`config.mk`:
```
export PLATFORM = asap7
export DESIGN_NAME = frame_dispatcher
export DESIGN_NICKNAME = d
export VERILOG_FILES = /design/src/rtl/frame_pkg.sv /design/src/rtl/frame_dispatcher.sv
export SDC_FILE = /design/constraint.sdc
export NUM_CORES = 1
export LEC_CHECK = 0
export BUFFER_PORTS_ARGS = -buffer_cell BUFx4_ASAP7_75t_R
export CORE_MARGIN = 2
export CORE_UTILIZATION = 40
export CORNER = BC
export DETAILED_ROUTE_END_ITERATION = 16
export GPL_TIMING_DRIVEN = 1
export HOLD_SLACK_MARGIN = 2.0
export PLACE_DENSITY_LB_ADDON = 0.3
export RECOVER_POWER = 25
export SETUP_SLACK_MARGIN = 10.0
export SLEW_MARGIN = 20
export SYNTH_ARGS = -nofsm -noshare
export SYNTH_HDL_FRONTEND = slang
export SYNTH_SLANG_ARGS = --single-unit
export TNS_END_PERCENT = 30
```
`constraint.sdc`:
```
# times in ps, capacitances in fF
create_clock -name clk_in -period 390 [get_ports clk_in]
set_input_delay 19.5 -clock clk_in [delete_from_list [all_inputs] [get_ports clk_in]]
set_output_delay 19.5 -clock clk_in [all_outputs]
set_load 0.5 [all_outputs]
```
`src/rtl/frame_pkg.sv`:
```
// frame_pkg: frame FIFO entry layout (payload[139:12], ch_sel[11:4], len[3:0]), dispatcher constants, state enum, entry check
package frame_pkg;
  localparam int CH_NUM = 8;
  localparam int WORD_W = 16;
  localparam int MAX_WORDS = 8;
  localparam int PAY_MSB = 139;
  localparam int PAY_LSB = 12;
  localparam int CH_MSB = 11;
  localparam int CH_LSB = 4;
  localparam int LEN_MSB = 3;
  localparam int LEN_LSB = 0;
  localparam int ENTRY_W = PAY_MSB + 1;
  localparam int PAY_W = PAY_MSB - PAY_LSB + 1;
  localparam int LEN_W = LEN_MSB - LEN_LSB + 1;
  typedef enum logic [1:0] {IDLE, FETCH, SEND} disp_state_t;
  function automatic logic entry_ok(logic [LEN_W-1:0] len, logic [CH_NUM-1:0] ch);
    return (len != '0) && (len <= LEN_W'(MAX_WORDS)) && (|ch);
  endfunction
endpackage

```
`src/rtl/frame_dispatcher.sv`:
```
// frame_dispatcher: pops frame FIFO entries (fifo_empty/fifo_r_enable/data_from_fifo), streams payload words on data_out/ch_valid under out_ready, pulses frame_done/ch_err
module frame_dispatcher
  import frame_pkg::*;
(
  input  logic               clk_in,
  input  logic               rst_n,
  input  logic               fifo_empty,
  output logic               fifo_r_enable,
  input  logic [ENTRY_W-1:0] data_from_fifo,
  input  logic               out_ready,
  output logic [WORD_W-1:0]  data_out,
  output logic [CH_NUM-1:0]  ch_valid,
  output logic               frame_done,
  output logic               ch_err
);
  disp_state_t state_q, state_d;
  logic [PAY_W-1:0] pay_q, pay_d;
  logic [CH_NUM-1:0] mask_q, mask_d, ch_valid_q, ch_valid_d;
  logic [LEN_W-1:0] len_q, len_d, cnt_q, cnt_d;
  logic [WORD_W-1:0] data_out_q, data_out_d;
  logic frame_done_q, frame_done_d, ch_err_q, ch_err_d;
  logic [PAY_W-1:0] fifo_pay;
  logic [CH_NUM-1:0] fifo_ch;
  logic [LEN_W-1:0] fifo_len;
  logic ok, last;
  assign fifo_pay = data_from_fifo[PAY_MSB:PAY_LSB];
  assign fifo_ch = data_from_fifo[CH_MSB:CH_LSB];
  assign fifo_len = data_from_fifo[LEN_MSB:LEN_LSB];
  assign ok = entry_ok(fifo_len, fifo_ch);
  assign last = cnt_q == len_q;
  always_ff @(posedge clk_in or negedge rst_n) begin
    if (!rst_n) begin
      state_q <= IDLE;
      pay_q <= '0;
      mask_q <= '0;
      len_q <= '0;
      cnt_q <= '0;
      data_out_q <= '0;
      ch_valid_q <= '0;
      frame_done_q <= 1'b0;
      ch_err_q <= 1'b0;
    end else begin
      state_q <= state_d;
      pay_q <= pay_d;
      mask_q <= mask_d;
      len_q <= len_d;
      cnt_q <= cnt_d;
      data_out_q <= data_out_d;
      ch_valid_q <= ch_valid_d;
      frame_done_q <= frame_done_d;
      ch_err_q <= ch_err_d;
    end
  end
  always_comb begin
    state_d = state_q;
    case (state_q)
      IDLE:    state_d = fifo_empty ? IDLE : FETCH;
      FETCH:   state_d = ok ? SEND : IDLE;
      SEND:    state_d = (out_ready && last) ? IDLE : SEND;
      default: state_d = IDLE;
    endcase
  end
  always_comb begin
    pay_d = pay_q;
    mask_d = mask_q;
    len_d = len_q;
    cnt_d = cnt_q;
    data_out_d = data_out_q;
    ch_valid_d = ch_valid_q;
    frame_done_d = 1'b0;
    ch_err_d = 1'b0;
    if (state_q == FETCH) begin
      pay_d = fifo_pay << WORD_W;
      mask_d = fifo_ch;
      len_d = fifo_len;
      ch_err_d = !ok;
      data_out_d = ok ? fifo_pay[PAY_W-1 -: WORD_W] : data_out_q;
      ch_valid_d = ok ? fifo_ch : ch_valid_q;
      cnt_d = ok ? LEN_W'(1) : cnt_q;
    end else if (state_q == SEND && out_ready) begin
      pay_d = last ? pay_q : pay_q << WORD_W;
      data_out_d = last ? '0 : pay_q[PAY_W-1 -: WORD_W];
      ch_valid_d = last ? '0 : mask_q;
      cnt_d = last ? cnt_q : cnt_q + LEN_W'(1);
      frame_done_d = last;
    end
  end
  always_comb begin
    fifo_r_enable = (state_q == IDLE) && !fifo_empty && rst_n;
    data_out = data_out_q;
    ch_valid = ch_valid_q;
    frame_done = frame_done_q;
    ch_err = ch_err_q;
  end
endmodule
```
==> qor.txt, run 1 <==
flops & latches, synth = 156
initial core utilization = 0.407
VDD IR max = 4890 uV
critical path launch point type = flip-flop
Hold Fails Final Rpt = 0
worst-skew pair later-pin latency = 63 ps
f_max = 3340 MHz
Die Y = 21.0 um
Slowest-stage cell, CP = DFFASRHQNx1
Primary FF master, synth = DFFASRHQNx1
GP Congestion = 0.545
Final ANT Viol Nets = 0
port bufs = 170
vias in the first global route = 9057
Post-Syn Instances = 743
Min-Delay Path Class = in2reg
M2 GRT Util = 0.188
Ports = 171
Crit. End Element = flip-flop
GR Util M3 = 0.175
Mapped Avg Cell Area = 0.155 um^2
post-synthesis cell area = 115 um^2
max_cap viols = 0
RSZ-0062 raised after global routing = false
Worst Path Arrival = 358 ps
htree depth = 4
first-pass GRT wire length = 4850 um
dpl hpwl = 2140 um
setup TNS = 0 ps
vias = 10341
LEAKAGE = 0.0780 uW
crit share post-route = 0.767
largest stage delay on the critical path = 84 ps
number of diodes = 0
Yosys top cell by area = DFFASRHQNx1
crit path kind = reg2reg
Seq/Total Area, Yosys = 0.513
Final #Nets = 1491
post-route design area = 166 um^2
Wirelength per Cell = 2.20 um
count of cell types in the netlist = 33
area delta synth->final = 44.2%
Top Family by Delay on Critical Path = simple AND/OR/NAND/NOR gates
failing checks = max-slew violations
Post-DP Area = 138 um^2
FF-to-FF path depth = 5
multi-input logic area = 43.3 um^2
# fillers = 1455
num rows = 62
TritonCTS clock tree = done
clock skew = 4.39 ps
Root Buffer = BUFx4
Post-CTS Resized = 0
DIE AREA = 440 um^2
GRT busiest layer = M2
# setup viols final = 0
setup repair bufs after CTS = 0
PwrDens = 19400 nW/um^2
post-synth top area share = 0.513
Worst EP required = 448 ps
largest net degree at the start of global routing = 95
DR pass1 iterations = 4
FF/Latch Area = 59.1 um^2
global route overflow = 0
TritonCTS Buffers = 17
GR Util All Layers = 0.0862
vias per inst = 6.97
ys async rst share = 1.00
minimum clock period = 299 ps
1st-iter DRT viols = 408
worst-path fanout max = 55
Buf/Inv on CP = 2
status = finished with violations
Rel. slew slack = -0.0429
clk buf depth = 2
drt total wl = 3260 um
Max Slew Vio Count = 46
crit-path cells = INVx1, AND3x2, NAND2x1, AO32x1, BUFx2
worst slew pin tran = 334 ps
Die Width = 21.0 um
WP depth = 5
top post-synthesis cells by area = DFFASRHQNx1 51%, AO32x1 13%, AOI21x1 12%, INVx1 5.0%, BUFx2 3.1%
Core Region = 283 um^2
Hold Crit Depth = 5
share of cells above drive strength 1 = 0.430
YS warnings = 1
drc violations = 0
clock-pin slew on the worst setup and hold paths = 12 ps
M4 usage = 0.0315
clock sink total = 156
worst paths after layout:
path                                startpoint          end  slack, ps
max                                 state_q[1]    pay_q[26]         91
min                        data_from_fifo[122]   pay_q[126]          4
max reg2reg                         state_q[1]    pay_q[26]         91
min reg2reg                          pay_q[64]    pay_q[64]         39
max in group asynchronous                rst_n    pay_q[47]        241
min in group asynchronous                rst_n  data_out[2]         23
layout make-up:
cell class / count / share of cell area
repair buffers: 503 / 0.254
well taps: 124 / 0.0218
clock inverters: 8 / 0.00518
tie cells: 156 / 0.0411
inverters: 132 / 0.0348
flip-flops and latches: 156 / 0.356
clock buffers: 23 / 0.0270
multi-input cells: 381 / 0.261
through the flow:
stage / util / hold slack, ps / instances / total power (uW) / setup WS [ps]
global route: 0.587 / 2.51 / 1483 / 3320 / 83.9
detailed placement: 0.487 / 31.3 / 1134 / 2520 / 113
CTS: 0.566 / -12.2 / 1400 / 3190 / 97.2
finish: 0.587 / 4.16 / 1483 / 3220 / 90.7
floorplan: - / 2.60 / 898 / 2360 / 193
global placement: 0.487 / 31.6 / 1134 / 2510 / 113
tightest hold or removal path, delay by kind of cell:
family / cells / cell delay, ps
AO/OA/AOI/OAI: 1 / 12
buffers and inverters: 4 / 47
layer usage:
metal | wire (um) | vias to the layer above
M1 | - | 3741
M2 | 1070 | 5661
M3 | 1640 | 828
M4 | 422 | 109
M5 | 130 | 2
M6 | 0 | 0
M7 | 0 | -
kinds of logic after synthesis:
family,share of synthesized area
compound gates,0.326
buf+inv,0.111
flops,0.513
simple gates,0.0387
xor+xnor,0.0113
other cells,0.000380
timing repair:
| item | CTS | global route |
|---|---|---|
| hold endpoints to repair | 180 | 49 |
| setup endpoints to repair | 0 | 0 |
| hold buffers | 235 | 83 |
placed cells by master (no fill, tap or decap), drive strengths merged:
master,Yosys,final
AND2,6,6
AND3,3,3
AND4,4,4
AO21,36,36
AO221,3,3
AO32,131,131
AOI21,116,116
AOI221,5,5
BUF,73,526
CKINVDC,0,1
DFFASRHQN,156,156
INV,132,139
NAND2,2,2
NAND3,1,1
NOR2,24,24
NOR3,1,1
OA21,2,2
OA211,30,30
OA22,1,1
OAI21,1,1
OAI22,1,1
OR2,1,1
OR3,1,1
OR4,4,4
TIEHI,1,156
XNOR2,4,4
XOR2,4,4
flip-flops by register name, indices dropped and copies added (netlist names):
name and count:
data_out 16, ch_valid 8, mask_q 8, len_q 4
frame_done 1, pay_q 112, state_q 2, cnt_q 4
ch_err 1
synthesized netlist by cell type, drive strengths merged, types with 4 or more instances:
cell type	n
DFFASRHQN	156
INV	132
AO32	131
AOI21	116
BUF	73
AO21	36
OA211	30
NOR2	24
AND2	6
AOI221	5
AND4	4
OR4	4
XNOR2	4
XOR2	4
power by group:
group | switching [uW] | internal, uW
Combinational | 677 | 696
Clock | 242 | 331
Sequential | 237 | 1030
Total | 1160 | 2060
No activity file was read; power rests on OpenSTA's default activity.
==> run 2: changes to the inputs <==
==> constraint.sdc (replaced) <==
# times in ps, capacitances in fF
create_clock -name clk_in -period 300 [get_ports clk_in]
set_input_delay 15 -clock clk_in [delete_from_list [all_inputs] [get_ports clk_in]]
set_output_delay 15 -clock clk_in [all_outputs]
set_load 0.5 [all_outputs]
==> qor.txt, run 2 (synthesized netlist as in run 1, its figures left out) <==
crit-path cells = XOR2x1, OR4x2, NAND2x1, AO32x1, BUFx2 (was INVx1, AND3x2, NAND2x1, AO32x1, BUFx2)
minimum clock period = 273 ps (was 299 ps)
Post-Place Setup Slack = 50.3 ps (was 113 ps)
clock sink total = 156 (unchanged)
total power = 4220 uW (was 3220 uW)
area delta synth->final = 45.1% (was 44.2%)
Reg with most FFs = pay_q (unchanged)
Min-Delay Path Class = in2reg (unchanged)
vias per inst = 6.90 (was 6.97)
vias in the first global route = 9074 (was 9057)
GP Congestion = 0.570 (was 0.545)
Hold Fails Final Rpt = 0 (unchanged)
post-route design area = 167 um^2 (was 166 um^2)
Root Buffer = BUFx4 (unchanged)
final worst slack = 26.7 ps (was 90.7 ps)
Post-CTS Resized = 0 (unchanged)
M2 WL = 1060 um (was 1070 um)
vias = 10335 (was 10341)
hold_buf cts = 236 (was 235)
largest stage delay on the critical path = 61 ps (was 84 ps)
Rel. slew slack = 0.426 (was -0.0429)
dpl hpwl = 2180 um (was 2140 um)
Top Family by Delay on Critical Path = simple AND/OR/NAND/NOR gates (unchanged)
port bufs = 170 (unchanged)
crit share post-route = 0.911 (was 0.767)
Placed Cells = 1144 (was 1134)
Worst Path Arrival = 322 ps (was 358 ps)
critical path launch point type = flip-flop (unchanged)
TritonCTS clock tree = done (unchanged)
clk buf depth = 2 (unchanged)
global route overflow = 0 (unchanged)
LEAKAGE = 0.0793 uW (was 0.0780 uW)
# setup viols final = 0 (unchanged)
setup TNS = 0 ps (unchanged)
most frequent cells in the layout = 325 x BUFx2, 171 x BUFx4, 156 x DFFASRHQNx1, 156 x TIEHIx1 (was 321 x BUFx2, 171 x BUFx4, 156 x DFFASRHQNx1, 156 x TIEHIx1)
TritonCTS Buffers = 17 (unchanged)
DR pass1 iterations = 4 (unchanged)
crit path kind = reg2reg (unchanged)
drt total wl = 3240 um (was 3260 um)
share of cells above drive strength 1 = 0.437 (was 0.430)
initial core utilization = 0.407 (unchanged)
Die Width = 21.0 um (unchanged)
worst-path fanout max = 27 (was 55)
Crit. End Element = flip-flop (unchanged)
RSZ-0062 raised after global routing = false (unchanged)
Die Y = 21.0 um (unchanged)
clock skew = 4.80 ps (was 4.39 ps)
Wirelength per Cell = 2.16 um (was 2.20 um)
num rows = 62 (unchanged)
number of diodes = 0 (unchanged)
largest net degree at the start of global routing = 54 (was 95)
number of flip-flops in the largest register = 112 (unchanged)
status = completed (was finished with violations)
f_max = 3660 MHz (was 3340 MHz)
Post-DP Area = 139 um^2 (was 138 um^2)
VDD IR max = 7280 uV (was 4890 uV)
htree depth = 4 (unchanged)
worst-skew pair later-pin latency = 64 ps (was 63 ps)
Ports = 171 (unchanged)
Worst EP required = 348 ps (was 448 ps)
PwrDens = 25200 nW/um^2 (was 19400 nW/um^2)
first-pass GRT wire length = 4870 um (was 4850 um)
drc violations = 0 (unchanged)
1st-iter DRT viols = 367 (was 408)
WL M4 = 406 um (was 422 um)
fin cells = 1498 (was 1483)
# fillers = 1392 (was 1455)
most common cell after layout, fill and taps aside = BUFx2 (unchanged)
Final ANT Viol Nets = 0 (unchanged)
worst slew pin tran = 184 ps (was 334 ps)
DIE AREA = 440 um^2 (unchanged)
DR WL M3 = 1630 um (was 1640 um)
Slowest-stage cell, CP = DFFASRHQNx1 (unchanged)
max_cap viols = 0 (unchanged)
Core Region = 283 um^2 (unchanged)
GR Util All Layers = 0.0861 (was 0.0862)
setup repair bufs after CTS = 0 (unchanged)
Buf/Inv on CP = 1 (was 2)
Final #Nets = 1505 (was 1491)
clock-pin slew on the worst setup and hold paths = 12 ps (about the same)
Max Slew Vio Count = 0 (was 46)
-- run 2: changes by cell type in the layout (fill, tap and decap cells not counted), sizes merged --
cell / before / now
CKINVDC: 1 / 0
INV: 139 / 142
BUF: 526 / 539
-- run 2: path summary, 6_finish.rpt --
path                                startpoint           to  slack [ps]  cells past startpoint
setup / recovery                      cnt_q[0]    pay_q[27]          27                      5
hold / removal             data_from_fifo[121]   pay_q[125]           2                      5
setup reg to reg                      cnt_q[0]    pay_q[27]          27                      5
hold reg to reg                      pay_q[91]    pay_q[91]          39                      1
max in group asynchronous                rst_n    pay_q[30]         216                      5
min in group asynchronous                rst_n  data_out[1]          13                      5
-- run 2: stage by stage --
step / hold slack (ps) / util
after CTS: -17.0 / 0.569
after detailed placement: 23.9 / 0.490
final: 1.95 / 0.591
after floorplan: -1.90 / -
after global placement: 23.9 / 0.490
after global routing: 1.93 / 0.591
-- run 2: cell type report --
type | instances | area [um^2] | share of cell area
Clock inverter | 10 | 0.933 | 0.00558
Inverter | 132 | 5.79 | 0.0346
Timing Repair Buffer | 517 | 43.3 | 0.259
Clock buffer | 22 | 4.36 | 0.0261
Tap cell | 124 | 3.62 | 0.0216
Multi-Input combinational cell | 381 | 43.3 | 0.259
Tie cell | 156 | 6.82 | 0.0408
Sequential cell | 156 | 59.1 | 0.354
-- run 2: power breakdown --
group	internal, uW	leakage, uW	switching [uW]
Combinational	928	0.0559	900
Clock	426	0.00484	329
Sequential	1340	0.0186	296
Total	2700	0.0793	1520
-- run 2: per-layer routing --
layer  global-route usage  part of all wire
M7                      0                 0
M6                      0                 0
M5                 0.0272             0.043
M4                 0.0292              0.13
M3                  0.177              0.50
M2                  0.187              0.33
-- run 2: worst register-to-register path, stage delays in order (launching register included) --
cell	delay [ps]
DFFASRHQNx1	61
XOR2x1	27
OR4x2	60
NAND2x1	63
AO32x1	34
BUFx2	14
==> run 3: changes to the inputs <==
--- a/config.mk
+++ b/config.mk
@@ -5,6 +5,7 @@
 export SDC_FILE = /design/constraint.sdc
 export NUM_CORES = 1
 export LEC_CHECK = 0
+export ABC_AREA = 1
 export BUFFER_PORTS_ARGS = -buffer_cell BUFx4_ASAP7_75t_R
 export CORE_MARGIN = 2
 export CORE_UTILIZATION = 40
==> qor.txt, run 3 <==
Post-CTS Resized = 0 (unchanged)
TritonCTS clock tree = done (unchanged)
fin cells = 1664 (was 1498)
crit share post-route = 0.913 (was 0.911)
Root Buffer = BUFx4 (unchanged)
setup repair bufs after CTS = 0 (unchanged)
Worst Path Arrival = 322 ps (about the same)
multi-input logic area = 59.9 um^2 (was 43.3 um^2)
most common cell after layout, fill and taps aside = BUFx2 (unchanged)
drt total wl = 3150 um (was 3240 um)
post-synth top area share = 0.466 (was 0.513)
FF-to-FF path depth = 9 (was 5)
vias per inst = 6.11 (was 6.90)
worst-path fanout max = 22 (was 27)
FF/Latch Area = 59.1 um^2 (unchanged)
# setup viols final = 0 (unchanged)
Final ANT Viol Nets = 0 (unchanged)
setup TNS = 0 ps (unchanged)
Hold Slack = 3.86 ps (was 1.95 ps)
area delta synth->final = 44.1% (was 45.1%)
worst-skew pair later-pin latency = 64 ps (about the same)
Yosys top cell by area = DFFASRHQNx1 (unchanged)
Max Slew Vio Count = 0 (unchanged)
num rows = 65 (was 62)
Worst Setup EP = pay_q[20] (was pay_q[27])
count leader, synth = OAI21x1 (was DFFASRHQNx1)
largest net degree at the start of global routing = 53 (was 54)
VDD IR max = 7310 uV (was 7280 uV)
htree depth = 4 (unchanged)
drc violations = 0 (unchanged)
LEAKAGE = 0.0903 uW (was 0.0793 uW)
Post-synth top cells = 170 x OAI21x1, 156 x DFFASRHQNx1, 150 x NAND2x1 (was 156 x DFFASRHQNx1, 132 x INVx1, 131 x AO32x1)
GP Congestion = 0.557 (was 0.570)
r2r setup slk = 26 ps (was 27 ps)
GR Util All Layers = 0.0786 (was 0.0861)
reg2reg start = state_q[0] (was cnt_q[0])
Die Width = 21.8 um (was 21.0 um)
Compound-Gate Fraction of Synth Area = 0.267 (was 0.326)
crit-path cells = INVx2, NOR2x1, AND2x2, OAI21x1, NAND2x2, BUFx6f, BUFx6f, OAI22x1, BUFx2 (was XOR2x1, OR4x2, NAND2x1, AO32x1, BUFx2)
Slowest-stage cell, CP = DFFASRHQNx1 (unchanged)
Crit. End Element = flip-flop (unchanged)
Mapped Avg Cell Area = 0.143 um^2 (was 0.155 um^2)
max_cap viols = 0 (unchanged)
Die Y = 21.8 um (was 21.0 um)
top post-synthesis cells by area = DFFASRHQNx1 47%, OAI21x1 16%, NAND2x1 10%, AO21x1 8.5%, NOR2x1 8.0% (was DFFASRHQNx1 51%, AO32x1 13%, AOI21x1 12%, INVx1 5.0%, BUFx2 3.1%)
Placed Cells = 1306 (was 1144)
DIE AREA = 476 um^2 (was 440 um^2)
flops & latches, synth = 156 (unchanged)
PwrDens = 24600 nW/um^2 (was 25200 nW/um^2)
number of flip-flops in the largest register = 112 (unchanged)
clock-pin slew on the worst setup and hold paths = 16 ps (was 12 ps)
TritonCTS Buffers = 17 (unchanged)
global route overflow = 0 (unchanged)
Primary FF master, synth = DFFASRHQNx1 (unchanged)
count of cell types in the netlist = 22 (was 33)
XOR/XNOR Fraction of Synth Area = 0.00758 (was 0.0113)
share of cells above drive strength 1 = 0.370 (was 0.437)
clock sink total = 156 (unchanged)
f_max = 3650 MHz (was 3660 MHz)
initial core utilization = 0.408 (was 0.407)
adder-cell share of the synthesized area = 0 (unchanged)
vias = 10175 (was 10335)
Final #Nets = 1665 (was 1505)
vias in the first global route = 9461 (was 9074)
Ports = 171 (unchanged)
Final Core Density = 0.588 (was 0.591)
ys async rst share = 1.00 (unchanged)
Reg with most FFs = pay_q (unchanged)
crit path kind = reg2reg (unchanged)
post-synthesis cell area = 127 um^2 (was 115 um^2)
Rel. slew slack = 0.301 (was 0.426)
RSZ-0062 raised after global routing = false (unchanged)
total power = 4490 uW (was 4220 uW)
clock skew = 5.80 ps (was 4.80 ps)
largest stage delay on the critical path = 45 ps (was 61 ps)
Post-Syn Instances = 889 (was 743)
minimum clock period = 274 ps (was 273 ps)
worst r2r dst = pay_q[20] (was pay_q[27])
most frequent cells in the layout = 330 x BUFx2, 170 x OAI21x1, 170 x BUFx4 (was 325 x BUFx2, 171 x BUFx4, 156 x DFFASRHQNx1, 156 x TIEHIx1)
DR pass1 iterations = 4 (unchanged)
clk buf depth = 2 (unchanged)
dpl hpwl = 2180 um (about the same)
main combinational cell family by area after synthesis = compound AO/OA/AOI/OAI gates (unchanged)
worst slew pin tran = 224 ps (was 184 ps)
YS warnings = 1 (unchanged)
Wirelength per Cell = 1.89 um (was 2.16 um)
first-pass GRT wire length = 4900 um (was 4870 um)
status = completed (unchanged)
number of diodes = 0 (unchanged)
Core Region = 311 um^2 (was 283 um^2)
# fillers = 1546 (was 1392)
critical path launch point type = flip-flop (unchanged)
Seq/Total Area, Yosys = 0.466 (was 0.513)
port bufs = 170 (unchanged)
Min-Delay Path Class = in2reg (unchanged)
most frequent CP cell = BUFx6f
Hold Fails Final Rpt = 0 (unchanged)
crit path launch = state_q[0] (was cnt_q[0])
1st-iter DRT viols = 208 (was 367)
simple-gate share of the synthesized area = 0.198 (was 0.0387)
Worst EP required = 348 ps (about the same)
run 3: cell count changes in the layout (fill, tap and decap cells not counted), sizes merged, moves of 74 or more:
cell,delta
AO32,-131
NOR2,+92
INV,-74
AO21,+88
OAI21,+169
AOI21,-111
NAND2,+149
run 3: repair_timing:
item / CTS / global route
endpoints found under the setup margin: 0 / 0
hold buffers: 268 / 58
endpoints found under the hold margin: 203 / 29
run 3: area by class of cell:
cell class	count	area share
Multi-Input combinational cell	608	0.328
Sequential cell	156	0.324
Timing Repair Buffer	523	0.243
Tie cell	156	0.0373
Clock buffer	19	0.0210
Tap cell	130	0.0207
Inverter	59	0.0145
Clock inverter	13	0.0124
run 3: cells by family (layout without fill, tap and decap cells):
group                     after synthesis  count (layout)
AOI/OAI and AO/OA                     317             317
xor gates and xnor gates                6               6
buffers and inverters                 124             614
DFF                                   156             156
other                                   1             156
and+or+nand+nor                       285             285
run 3: worst min-delay path by stage:
stage                              from          end  slack [ps]  depth (start not counted)
finish              data_from_fifo[128]  data_out[4]           4                          7
floorplan                         rst_n       ch_err          -2                          0
CTS                  data_from_fifo[71]    pay_q[75]         -15                          4
global placement     data_from_fifo[22]    pay_q[26]          34                          3
detailed placement                rst_n  ch_valid[4]          34                          1
global route        data_from_fifo[129]  data_out[5]           3                          7
run 3: critical path, delay by kind of cell, from the launching register on:
family          cells  cell delay, ps
simple gates        3              73
buf+inv             4              97
flops               1              45
compound gates      2              29
run 3: routing by layer:
layer / vias to the layer above / share of wire / track usage / wire [um]
M7: - / 0 / 0 / 0
M6: 0 / 0 / 0 / 0
M5: 0 / 0.041 / 0.0239 / 130
M4: 100 / 0.083 / 0.0233 / 262
M3: 500 / 0.51 / 0.165 / 1620
M2: 5564 / 0.36 / 0.169 / 1140
M1: 4011 / - / - / -
run 3: per-stage QoR:
| stage | setup WS [ps] | area (um^2) |
|---|---|---|
| after floorplan | 79.8 | 134 |
| after global routing | 12.0 | 183 |
| final | 26.0 | 183 |
| after detailed placement | 38.9 | 153 |
| after CTS | 31.5 | 179 |
| after global placement | 42.2 | 153 |
run 3: power breakdown:
part           internal [uW]  switching (uW)
registers               1150             255
logic                   1020            1300
clock network            395             363
total                   2570            1920
